## config.mk

```make
export PLATFORM = asap7
export DESIGN_NAME = gp_counter_reg
export DESIGN_NICKNAME = d
export VERILOG_FILES = /design/src/rtl/gp_counter_reg.sv
export SDC_FILE = /design/constraint.sdc
export NUM_CORES = 1
export LEC_CHECK = 0
export BUFFER_PORTS_ARGS = -buffer_cell BUFx2_ASAP7_75t_R
export CAP_MARGIN = 20
export CORE_MARGIN = 0.75
export CORE_UTILIZATION = 58
export CORNER = TC
export DETAILED_ROUTE_END_ITERATION = 7
export MAX_ROUTING_LAYER = M5
export PLACE_DENSITY = 0.84
export SKIP_LAST_GASP = 1
export SLEW_MARGIN = 5
export SYNTH_ARGS = -nofsm -noshare
export SYNTH_HDL_FRONTEND = slang
export SYNTH_SLANG_ARGS = --single-unit
```

## constraint.sdc

```tcl
# times in ps, capacitances in fF
create_clock -name CLK -period 478 [get_ports CLK]
set_clock_uncertainty 10 [all_clocks]
set_input_delay 23.9 -clock CLK [delete_from_list [all_inputs] [get_ports CLK]]
set_output_delay 23.9 -clock CLK [all_outputs]
set_load 2 [all_outputs]
```

## src/rtl/gp_counter_reg.sv

```systemverilog
// General-purpose counter/shift register with overflow, wrap and compare flags.
// Latency: every operation takes effect on the falling CLK edge, and REG_OUT and the flags show the result right after it.
// Backpressure: none. A control can act on every falling edge, and no control is ever stalled.
//
// Ports:
//   CLK      clock; all state changes on the falling edge
//   reset    asynchronous active-high reset; loads RESET_VAL and clears all flags
//   CLR      clears the register and all flags
//   LD       loads REG_INP into the register
//   INC      increments the register by one
//   DEC      decrements the register by one
//   SHL      shifts left; SI enters at the bottom bit
//   SHR      shifts right; SI enters at the top bit
//   SI       serial shift-in bit
//   REG_INP  parallel load data
//   CMP_VAL  compare value for MATCH
//   REG_OUT  register contents
//   ZERO     combinational; high while REG_OUT is zero
//   OVF      sticky over/underflow flag; only CLR and reset clear it
//   WRAP     one-cycle pulse after a wrap-around edge
//   MATCH    high after an INC/DEC edge whose result equals CMP_VAL
// Operation priority: CLR > LD > INC/DEC > SHL/SHR > hold.
module gp_counter_reg #(
    parameter int unsigned      WIDTH     = 16,
    parameter bit               SATURATE  = 1'b0,
    parameter logic [WIDTH-1:0] RESET_VAL = '0
) (
    input  logic             CLK,
    input  logic             reset,
    input  logic             CLR,
    input  logic             LD,
    input  logic             INC,
    input  logic             DEC,
    input  logic             SHL,
    input  logic             SHR,
    input  logic             SI,
    input  logic [WIDTH-1:0] REG_INP,
    input  logic [WIDTH-1:0] CMP_VAL,
    output logic [WIDTH-1:0] REG_OUT,
    output logic             ZERO,
    output logic             OVF,
    output logic             WRAP,
    output logic             MATCH
);

    localparam logic [WIDTH-1:0] ALL_ONES = '1;
    localparam logic [WIDTH-1:0] ONE      = {{(WIDTH-1){1'b0}}, 1'b1};

    logic [WIDTH-1:0] count_q;
    logic [WIDTH-1:0] count_next;
    logic             count_op;
    logic             at_limit;
    logic             wraps;
    logic             ovf_q;
    logic             wrap_q;
    logic             match_q;

    // Next count for a single INC or DEC. At_limit means the step would
    // cross the all-ones or zero boundary in the requested direction.
    always_comb begin
        count_op   = INC ^ DEC;
        at_limit   = INC ? (count_q == ALL_ONES) : (count_q == '0);
        wraps      = count_op && at_limit && !SATURATE;
        count_next = count_q;
        if (!at_limit) begin
            count_next = INC ? (count_q + ONE) : (count_q - ONE);
        end else if (!SATURATE) begin
            count_next = INC ? '0 : ALL_ONES;
        end
    end

    always_ff @(negedge CLK or posedge reset) begin
        if (reset) begin
            count_q <= RESET_VAL;
            ovf_q   <= 1'b0;
            wrap_q  <= 1'b0;
            match_q <= 1'b0;
        end else if (CLR) begin
            count_q <= '0;
            ovf_q   <= 1'b0;
            wrap_q  <= 1'b0;
            match_q <= 1'b0;
        end else if (LD) begin
            count_q <= REG_INP;
            wrap_q  <= 1'b0;
            match_q <= 1'b0;
        end else if (count_op) begin
            count_q <= count_next;
            wrap_q  <= wraps;
            match_q <= (count_next == CMP_VAL);
            // Saturating at the boundary also counts as over/underflow.
            if (at_limit) begin
                ovf_q <= 1'b1;
            end
        end else if (INC && DEC) begin
            // Opposing count requests cancel. The register, OVF and MATCH
            // hold, and the shift controls are ignored. WRAP still drops so
            // that it stays a single-cycle pulse.
            wrap_q <= 1'b0;
        end else begin
            wrap_q  <= 1'b0;
            match_q <= 1'b0;
            if (SHL && !SHR) begin
                count_q <= {count_q[WIDTH-2:0], SI};
            end else if (SHR && !SHL) begin
                count_q <= {SI, count_q[WIDTH-1:1]};
            end
        end
    end

    assign REG_OUT = count_q;
    assign ZERO    = (count_q == '0);
    assign OVF     = ovf_q;
    assign WRAP    = wrap_q;
    assign MATCH   = match_q;

endmodule
```

==> Word-level counts from Yosys, hierarchy flattened <==
Cells that the tools add are included.
{ "totals": {"latchBits": 0, "memories": 0, "out_inout_bits": 20, "ram_bits": 0, "rom_bits": 0, "elab_cells": 44, "regBits": 19} }
{ "classes": {"reduce_logical": 12, "div_mod_pow": 0, "addsub": 2, "multipliers": 0, "shift": 0, "n_mux": 21, "n_eq_ne": 4, "magnitude_cmp": 0, "bitwise": 1} }
{ "ops": {"columns": ["cell", "n"], "rows": [
  ["16-bit two-way mux", 9],
  ["16-bit by 1-bit adder with 16-bit output (second input constant)", 1],
  ["16-bit equality test", 1],
  ["16-bit equality test (second input constant)", 1],
  ["16-bit zero test", 1],
  ["16-bit by 1-bit subtractor with 16-bit output (second input constant)", 1],
  ["1-bit two-way mux", 12],
  ["5-bit nonzero test", 1],
  ["1-bit logical AND", 4],
  ["4-bit != test (second input constant)", 1],
  ["2-bit nonzero test", 2],
  ["3-bit AND reduction", 1],
  ["1-bit zero test", 2],
  ["2-bit != test (second input constant)", 1],
  ["2-bit AND reduction", 1],
  ["1-bit bitwise XOR", 1]
]} }

==> Logic depth before layout (Yosys ltp) <==
Gate-level depths: netlist of the first run.
{ "logic_depth": {"ltp_word": 8, "ltp_mapped": 12} }

==> results.json, run 1 <==
{
  "netlist.top_cell.by_area": "DFFASRHQNx1",
  "die_h_um": 10.2,
  "via_per_inst": 7.42,
  "power_density_nw_per_um2": 4950,
  "hold_slack_ps": 60.7,
  "wl_m3_um": 671,
  "multi_input_area_sq_um": 31.9,
  "reg2reg_to": "MATCH",
  "place_congestion": 0.679,
  "seq_area_frac_synth_pct": 16.3,
  "fill_cells": 363,
  "worst_pin_slew_ps": 166,
  "path_class": "primary input to register",
  "start_kind": "primary input",
  "hold_class": "register to register",
  "ys_ff_latch": 19,
  "finalSetupViolations": 15,
  "cts_tree": "done",
  "wirelength_m2_um": 398,
  "hold_violations": 0,
  "outcome": "finished, violations left",
  "fp-row-count": 32,
  "num_io_pins": 61,
  "netlist_instances": 382,
  "holdPathStages": 2,
  "syn_area_sq_um": 44.2,
  "yosysMostFrequentCell": "AO21x1",
  "cp.buffers_inverters": 3,
  "p_leak_nw": 52.2,
  "grt_max_degree": 22,
  "drtIter0Drc": 103,
  "p_switching_mw": 0.129,
  "routed_wire_length_per_instance_um": 2.13,
  "p_sw_share_pct": 43.1,
  "drc": 0,
  "hp-start": "MATCH",
  "htreeDepth": 1,
  "antenna_left": 0,
  "cts.hold.buffers_added": 0,
  "routed_wl_mm": 1.31,
  "rsz0062_at_grt": "true",
  "fin_ws_ps": -59.3,
  "num_vias": 4546,
  "seq_area_sq_um": 7.20,
  "synth.area.top_cells": "DFFASRHQNx1 (16%), AO21x1 (11%), XNOR2x2 (9.1%)",
  "initial_core_util_pct": 58.8,
  "synth_top_area_share_pct": 16.3,
  "rr_worst_depth": 12,
  "drive_gt1_share_pct": 50.3,
  "hold_end": "MATCH",
  "synth_fa_ha_area_share_pct": 0.462,
  "dr.pass1.iters": 4,
  "grt_pass1_wl_mm": 1.93,
  "numPortBuffers": 60,
  "crit_chain": "BUFx12f, CKINVDCx16, FAx1, BUFx6f, OR2x2, OR5x1, OA21x2, XNOR2x1, XOR2x2, OR3x1, OR5x1, OAI21x1",
  "pwr-share-clk_pct": 14.9,
  "synthTopCellsByCount": "AO21x1 (57), INVx1 (36), XNOR2x2 (25)",
  "cp_slowest_cell": "OR5x1",
  "async_flop_share_pct": 100,
  "grt_pass1_vias": 4118,
  "cts_root_buf": "BUFx2",
  "crit_path_end_kind": "register",
  "worst_path_largest_cell_delay_ps": 50,
  "cts.sinks": 19,
  "cp.arrival_ps": 332,
  "clkLatencyLatePin_ps": 68,
  "overflow": 0,
  "dieArea_sq_um": 105,
  "crit_family": "simple AND/OR/NAND/NOR gates",
  "n_antenna_cell": 0,
  "route.m4.wl_um": 197,
  "yosysWarnings": 1,
  "synth_xor_area_share_pct": 16.1,
  "drv_slew": 0,
  "critPathRequiredTime_ps": 272,
  "cts_buffer_depth": 2,
  "die_x_um": 10.2,
  "p_seq_share_pct": 13.9,
  "core_area_sq_um": 75.1,
  "path_common_cell": "OR5x1",
  "combPwrFrac_pct": 71.2,
  "synth_comb_area_leader": "compound AO/OA/AOI/OAI gates",
  "clkTransAtPathRegs_ps": 15,
  "syn_to_final_growth_pct": 37.1,
  "r2r_setup_slack_ps": 49,
  "numCtsBuffers": 3,
  "synth.distinct_cells": 39,
  "irDropWorstVdd_mv": 1.73,
  "synth-compound-area-share_pct": 29.1,
  "syn_avg_cell_area_sq_um": 0.116,
  "crit_fanout": 5,
  "dpl.hpwl_um": 944,
  "yosys.area_share.simple_pct": 26.3,
  "cellInternalPower_mw": 0.171,
  "yosys_most_used_dff": "DFFASRHQNx1",
  "rr_startpoint": "REG_OUT[1]",
  "p_total_mw": 0.300,
  "maxCapViolCount": 0,
  "final_nets": 592,
  "slew_headroom_pct": 48.0,
  "violations": "setup timing",
  "grt_usage_pct": 19.5
}
## layer usage
layer  share of wire [%]  track usage (%)
M5                   3.1             4.14
M7                     0                -
M2                    30             32.4
M4                    15             3.29
M6                     0                -
M3                    51             32.4
## cell usage in the layout, fill, tap and decap left out, types with 7 or more instances in the layout
| cell | count |
|---|---|
| AND2x2 | 7 |
| AND3x1 | 18 |
| AND4x1 | 18 |
| AO21x1 | 56 |
| BUFx2 | 56 |
| BUFx3 | 82 |
| BUFx6f | 19 |
| DFFASRHQNx1 | 19 |
| INVx1 | 46 |
| INVx3 | 7 |
| NAND2x1 | 20 |
| NOR2x1 | 9 |
| OA211x2 | 21 |
| OA21x2 | 14 |
| OR2x2 | 7 |
| OR3x1 | 16 |
| OR4x1 | 8 |
| OR5x1 | 11 |
| TIEHIx1 | 19 |
| XNOR2x2 | 25 |
| XOR2x2 | 14 |
## worst max path at each step
| stage | start | to | slack [ps] | depth (start not counted) |
|---|---|---|---|---|
| detailed placement | INC | MATCH | -152 | 12 |
| global placement | INC | MATCH | -149 | 9 |
| CTS | INC | MATCH | -63 | 10 |
| finish | INC | MATCH | -59 | 12 |
| floorplan | INC | MATCH | -148 | 12 |
| global route | INC | MATCH | -61 | 12 |
## sequential cells by signal, summed over array words and instances, names as in the netlist
name,flops
REG_OUT,16
WRAP,1
OVF,1
MATCH,1
## per-stage QoR
| stage | instance area (sq um) | util (%) | worst slack, ps | TNS, ps | instances |
|---|---|---|---|---|---|
| final | 60.6 | 80.7 | -59.3 | -395 | 613 |
| after global routing | 60.6 | 80.7 | -60.8 | -418 | 613 |
| after CTS | 57.4 | 76.5 | -62.7 | -364 | 590 |
| after detailed placement | 54.6 | 72.7 | -152 | -2074 | 558 |
| after global placement | 54.6 | 72.7 | -149 | -2038 | 558 |
| after floorplan | 45.9 | - | -148 | -914 | 400 |
## power groups by stage
stage,logic (mW),clock network [mW],registers (mW)
final,0.214,0.0448,0.0416
after global routing,0.220,0.0493,0.0417
after CTS,0.194,0.0437,0.0413
after detailed placement,0.185,0.00951,0.0418
after global placement,0.183,0.00951,0.0417
after floorplan,0.141,0.00951,0.0432
## worst register-to-register path, stage delays in order (launching register included)
cell	delay [ps]
DFFASRHQNx1	66
BUFx3	27
INVx2	16
FAx1	25
BUFx6f	27
OR2x2	27
OR5x1	48
OA21x2	22
XNOR2x1	23
XOR2x2	28
OR3x1	26
OR5x1	50
OAI21x1	15
## logic make-up after synthesis
logic type | after synthesis
compound gates | 121
simple gates | 122
xor+xnor | 44
other cells | 1
flops | 19
buf+inv | 74
fa+ha+maj | 1
## layout make-up
| class | count | share of cell area (%) |
|---|---|---|
| multi-input combinational | 288 | 52.7 |
| timing repair buffer | 160 | 24.9 |
| sequential | 19 | 11.9 |
| inverter | 40 | 4.21 |
| tap | 64 | 3.08 |
| clock inverter | 20 | 1.49 |
| tie | 19 | 1.37 |
| clock buffer | 3 | 0.361 |
## timing repair
| item | in CTS | in global routing |
|---|---|---|
| gates resized for setup | 25 | 53 |
| endpoints found under the setup margin | 27 | 31 |
| gates cloned | 1 | 0 |
| pin swaps | 14 | 7 |
| setup buffers | 10 | 28 |
(Power assumes the default switching activity.)
==> inputs of run 2 (changes only) <==
- BUFFER_PORTS_ARGS: -buffer_cell BUFx2_ASAP7_75t_R -> -buffer_cell BUFx4_ASAP7_75t_R
==> results.json, run 2 (synthesized netlist as in run 1, its figures left out) <==
{
  "cts_buffer_depth": 2,
  "drv_slew": 0,
  "routed_wl_mm": 1.40,
  "post-place-ws_ps": -149,
  "largest_reg_flops": 16,
  "rr_worst_depth": 11,
  "numPortBuffers": 60,
  "wirelength_m2_um": 407,
  "setup_tns_ps": -434,
  "via_per_inst": 7.54,
  "initial_core_util_pct": 58.8,
  "drc": 0,
  "m4_usage_pct": 3.45,
  "p_leak_nw": 56.7,
  "route.m4.wl_um": 211,
  "worst_pin_slew_ps": 161,
  "drtIter0Drc": 101,
  "grt_max_degree": 22,
  "dpl.cell_count": 562,
  "num_io_pins": 61,
  "violations": "setup timing",
  "overflow": 0,
  "dpl.hpwl_um": 954,
  "wl_m3_um": 719,
  "placed_area_sq_um": 56.6,
  "m3_usage_pct": 32.1,
  "combPwrFrac_pct": 71.9,
  "start_kind": "primary input",
  "dr.pass1.iters": 6,
  "grt_usage_pct": 19.5,
  "crit_path_end_kind": "register",
  "hold_slack_ps": 60.7,
  "grt_use_m2_pct": 32.8,
  "cts.sinks": 19,
  "drive_gt1_share_pct": 51.4,
  "cp_slowest_cell": "OR5x1",
  "routed_wire_length_per_instance_um": 2.24,
  "p_seq_share_pct": 13.4,
  "post-route-util_pct": 84.1,
  "p_sw_share_pct": 42.9,
  "irDropWorstVdd_mv": 1.35,
  "grt_pass1_vias": 4138,
  "fin_ws_ps": -60.7,
  "antenna_left": 0,
  "holdPathStages": 2,
  "power_density_nw_per_um2": 4900,
  "die_h_um": 10.2,
  "syn_to_final_growth_pct": 43.0,
  "final_nets": 605,
  "n_antenna_cell": 0,
  "crit_fanout": 2,
  "clkLatencyLatePin_ps": 67,
  "htreeDepth": 1,
  "p_total_mw": 0.310,
  "r2r_setup_slack_ps": 38,
  "final_cell_mix": "BUFx3 (93), AO21x1 (56), BUFx4 (54)",
  "grt_pass1_wl_mm": 1.95,
  "worst_path_largest_cell_delay_ps": 50,
  "p_switching_mw": 0.133,
  "path_class": "primary input to register",
  "pwr-share-clk_pct": 14.7,
  "rsz0062_at_grt": "true",
  "numCtsBuffers": 3,
  "busiest_layer": "M2",
  "cts_tree": "done",
  "cp.arrival_ps": 332,
  "final_common_cell": "BUFx3",
  "dieArea_sq_um": 105,
  "slew_headroom_pct": 49.6,
  "die_x_um": 10.2,
  "outcome": "finished, violations left",
  "stdcell_count": 626,
  "place_congestion": 0.676,
  "crit_chain": "BUFx12f, CKINVDCx16, FAx1, BUFx3, XNOR2x2, OR4x1, OR4x1, OR5x1, OR5x1, OAI21x1",
  "hold_class": "register to register",
  "core_area_sq_um": 75.1,
  "cts_root_buf": "BUFx2",
  "critPathRequiredTime_ps": 272,
  "cts.hold.buffers_added": 0,
  "num_vias": 4719,
  "finalSetupViolations": 18,
  "fp-row-count": 32,
  "cellInternalPower_mw": 0.177,
  "hold_violations": 0,
  "clkTransAtPathRegs_ps": 15,
  "stdcell_area_sq_um": 63.2,
  "maxCapViolCount": 0
}
-- run 2: critical path: cells and delay by family --
family	cells	cell delay [ps]
buffers and inverters	3	50
AND/OR/NAND/NOR	4	172
adder cells (fa/ha/maj)	1	35
XOR/XNOR	1	35
AO/OA/AOI/OAI	1	14
-- run 2: final cells by class --
type,count,area [sq um]
Inverter,40,2.58
Multi-Input combinational cell,288,31.9
Sequential cell,19,7.20
Tap cell,64,1.87
Fill cell,324,11.9
Clock buffer,3,0.219
Tie cell,19,0.831
Timing Repair Buffer,173,17.7
Clock inverter,20,0.904
-- run 2: final timing paths --
check | start | end
hold reg to reg | MATCH | MATCH
setup / recovery | INC | MATCH
hold / removal | MATCH | MATCH
setup reg to reg | REG_OUT[0] | MATCH
min in group asynchronous | reset | REG_OUT[15]
max in group asynchronous | reset | REG_OUT[2]
-- run 2: power groups by stage --
stage          registers, mW  logic (mW)  clock network [mW]
2_1_floorplan         0.0432       0.141             0.00951
3_3_place_gp          0.0420       0.190             0.00951
3_5_place_dp          0.0421       0.191             0.00951
4_1_cts               0.0415       0.205              0.0442
5_1_grt               0.0416       0.228              0.0497
6_report              0.0415       0.223              0.0454
-- run 2: timing repair --
action	in CTS	in global routing
setup buffers	18	29
endpoints found under the hold margin	0	0
pin swaps	23	16
endpoints found under the setup margin	32	33
gates resized for setup	41	40
cloned	1	0
-- run 2: metal layers --
metal	part of all wire [%]	up-vias
M1	-	1701
M6	0	0
M4	15	86
M3	51	539
M5	4.4	0
M7	0	-
M2	29	2393
==> inputs of run 3 (changes only) <==
- CORE_UTILIZATION: 58 -> 62
- PLACE_DENSITY: 0.84 -> 0.89
- clock period: 478 -> 650 ps (I/O delays scaled with it)
==> results.json, run 3 (synthesized netlist as in run 1, its figures left out) <==
{
  "outcome": "finished, final reports clean",
  "drc": 0,
  "htreeDepth": 1,
  "cp.arrival_ps": 352,
  "overflow": 0,
  "clkLatencyLatePin_ps": 64,
  "drv_slew": 0,
  "n_antenna_cell": 0,
  "slew_headroom_pct": 45.2,
  "syn_to_final_growth_pct": 26.1,
  "largest_reg_flops": 16,
  "antenna_left": 0,
  "initial_core_util_pct": 62.7,
  "crit_chain": "BUFx4f, CKINVDCx16, FAx1, BUFx6f, BUFx3, AND3x1, AO21x1, XNOR2x2, XNOR2x2, OR5x1, OR5x1, OAI21x1",
  "num_io_pins": 61,
  "dpl.cell_count": 538,
  "placed_area_sq_um": 54.5,
  "hold_violations": 0,
  "cts.sinks": 19,
  "final_nets": 542,
  "critPathRequiredTime_ps": 356,
  "setup_tns_ps": 0,
  "via_per_inst": 7.63,
  "cp.buffers_inverters": 4,
  "grt_pass1_vias": 3885,
  "dieArea_sq_um": 98.8,
  "grt_use_m2_pct": 32.8,
  "hold_slack_ps": 59.5,
  "worst_pin_slew_ps": 175,
  "numPortBuffers": 60,
  "rsz0062_at_grt": "false",
  "power_density_nw_per_um2": 3610,
  "stdcell_area_sq_um": 55.7,
  "cts_tree": "done",
  "finalSetupViolations": 0,
  "numCtsBuffers": 3,
  "p_leak_nw": 44.7,
  "grt_pass1_wl_mm": 1.85,
  "cp_slowest_cell": "OR5x1",
  "final_common_cell": "BUFx4",
  "crit_family": "simple AND/OR/NAND/NOR gates",
  "core_area_sq_um": 70.5,
  "worst_path_largest_cell_delay_ps": 45,
  "clkTransAtPathRegs_ps": 15,
  "crit_fanout": 5,
  "crit_path_end_kind": "register",
  "start_kind": "primary input",
  "place_congestion": 0.696,
  "routed_wl_mm": 1.17,
  "cts_root_buf": "BUFx2",
  "p_total_mw": 0.201,
  "drtIter0Drc": 153,
  "post-route-util_pct": 79.0,
  "cts_buffer_depth": 2,
  "post-place-ws_ps": -83.2,
  "irDropWorstVdd_mv": 1.09,
  "dr.pass1.iters": 4,
  "num_vias": 4282,
  "die_h_um": 9.94,
  "fp-row-count": 31,
  "maxCapViolCount": 0,
  "dpl.hpwl_um": 909,
  "die_x_um": 9.94,
  "routed_wire_length_per_instance_um": 2.09,
  "hold_class": "register to register",
  "m4_usage_pct": 3.43,
  "m3_usage_pct": 30.7,
  "busiest_layer": "M2",
  "path_class": "primary input to register",
  "grt_max_degree": 27,
  "fill_cells": 373,
  "grt_usage_pct": 19.0,
  "cts.hold.buffers_added": 0,
  "stdcell_count": 561,
  "final_cell_mix": "BUFx4 (59), AO21x1 (57), INVx1 (55)",
  "fin_ws_ps": 3.54,
  "drive_gt1_share_pct": 42.3
}
-- run 3: worst register-to-register path, stage delays in order (launching register included) --
cell,delay [ps]
DFFASRHQNx1,66
BUFx3,35
INVx1,32
FAx1,32
BUFx6f,27
OR2x2,26
OR5x1,47
OA21x2,21
XNOR2x1,26
XOR2x2,30
OR3x1,27
OR5x1,47
OAI21x1,15
-- run 3: path summary, 6_finish.rpt --
kind,startpoint,endpoint,slack (ps),cells past startpoint
worst max-delay path,INC,MATCH,4,12
worst min-delay path,OVF,OVF,59,2
worst max register to register,REG_OUT[0],MATCH,187,12
worst min register to register,OVF,OVF,59,2
max in group asynchronous,reset,REG_OUT[11],261,2
min in group asynchronous,reset,OVF,332,2
-- run 3: final cells by class --
class,count,area [sq um],share of cell area [%]
repair buffers,110,10.8,19.3
inverters,40,2.20,3.95
flip-flops and latches,19,7.20,12.9
clock buffers,3,0.219,0.392
well taps,62,1.81,3.24
multi-input cells,288,31.8,57.1
tie cells,19,0.831,1.49
clock inverters,20,0.875,1.57
-- run 3: report_power, final --
group	total, mW	internal [mW]	leakage (nW)	switching [mW]
Clock	0.0312	0.0101	0.716	0.0212
Sequential	0.0313	0.0282	3.00	0.00311
Combinational	0.139	0.0750	41.0	0.0635
-- run 3: layer usage --
layer | wire (um) | up-vias
M4 | 182 | 65
M6 | 0 | 0
M1 | - | 1578
M7 | 0 | -
M5 | 48 | 0
M3 | 581 | 460
M2 | 361 | 2179
-- run 3: repair_timing --
action,CTS,global route
endpoints found under the setup margin,1,1
pin swaps,1,0
gates resized for setup,3,1
setup buffers,1,0
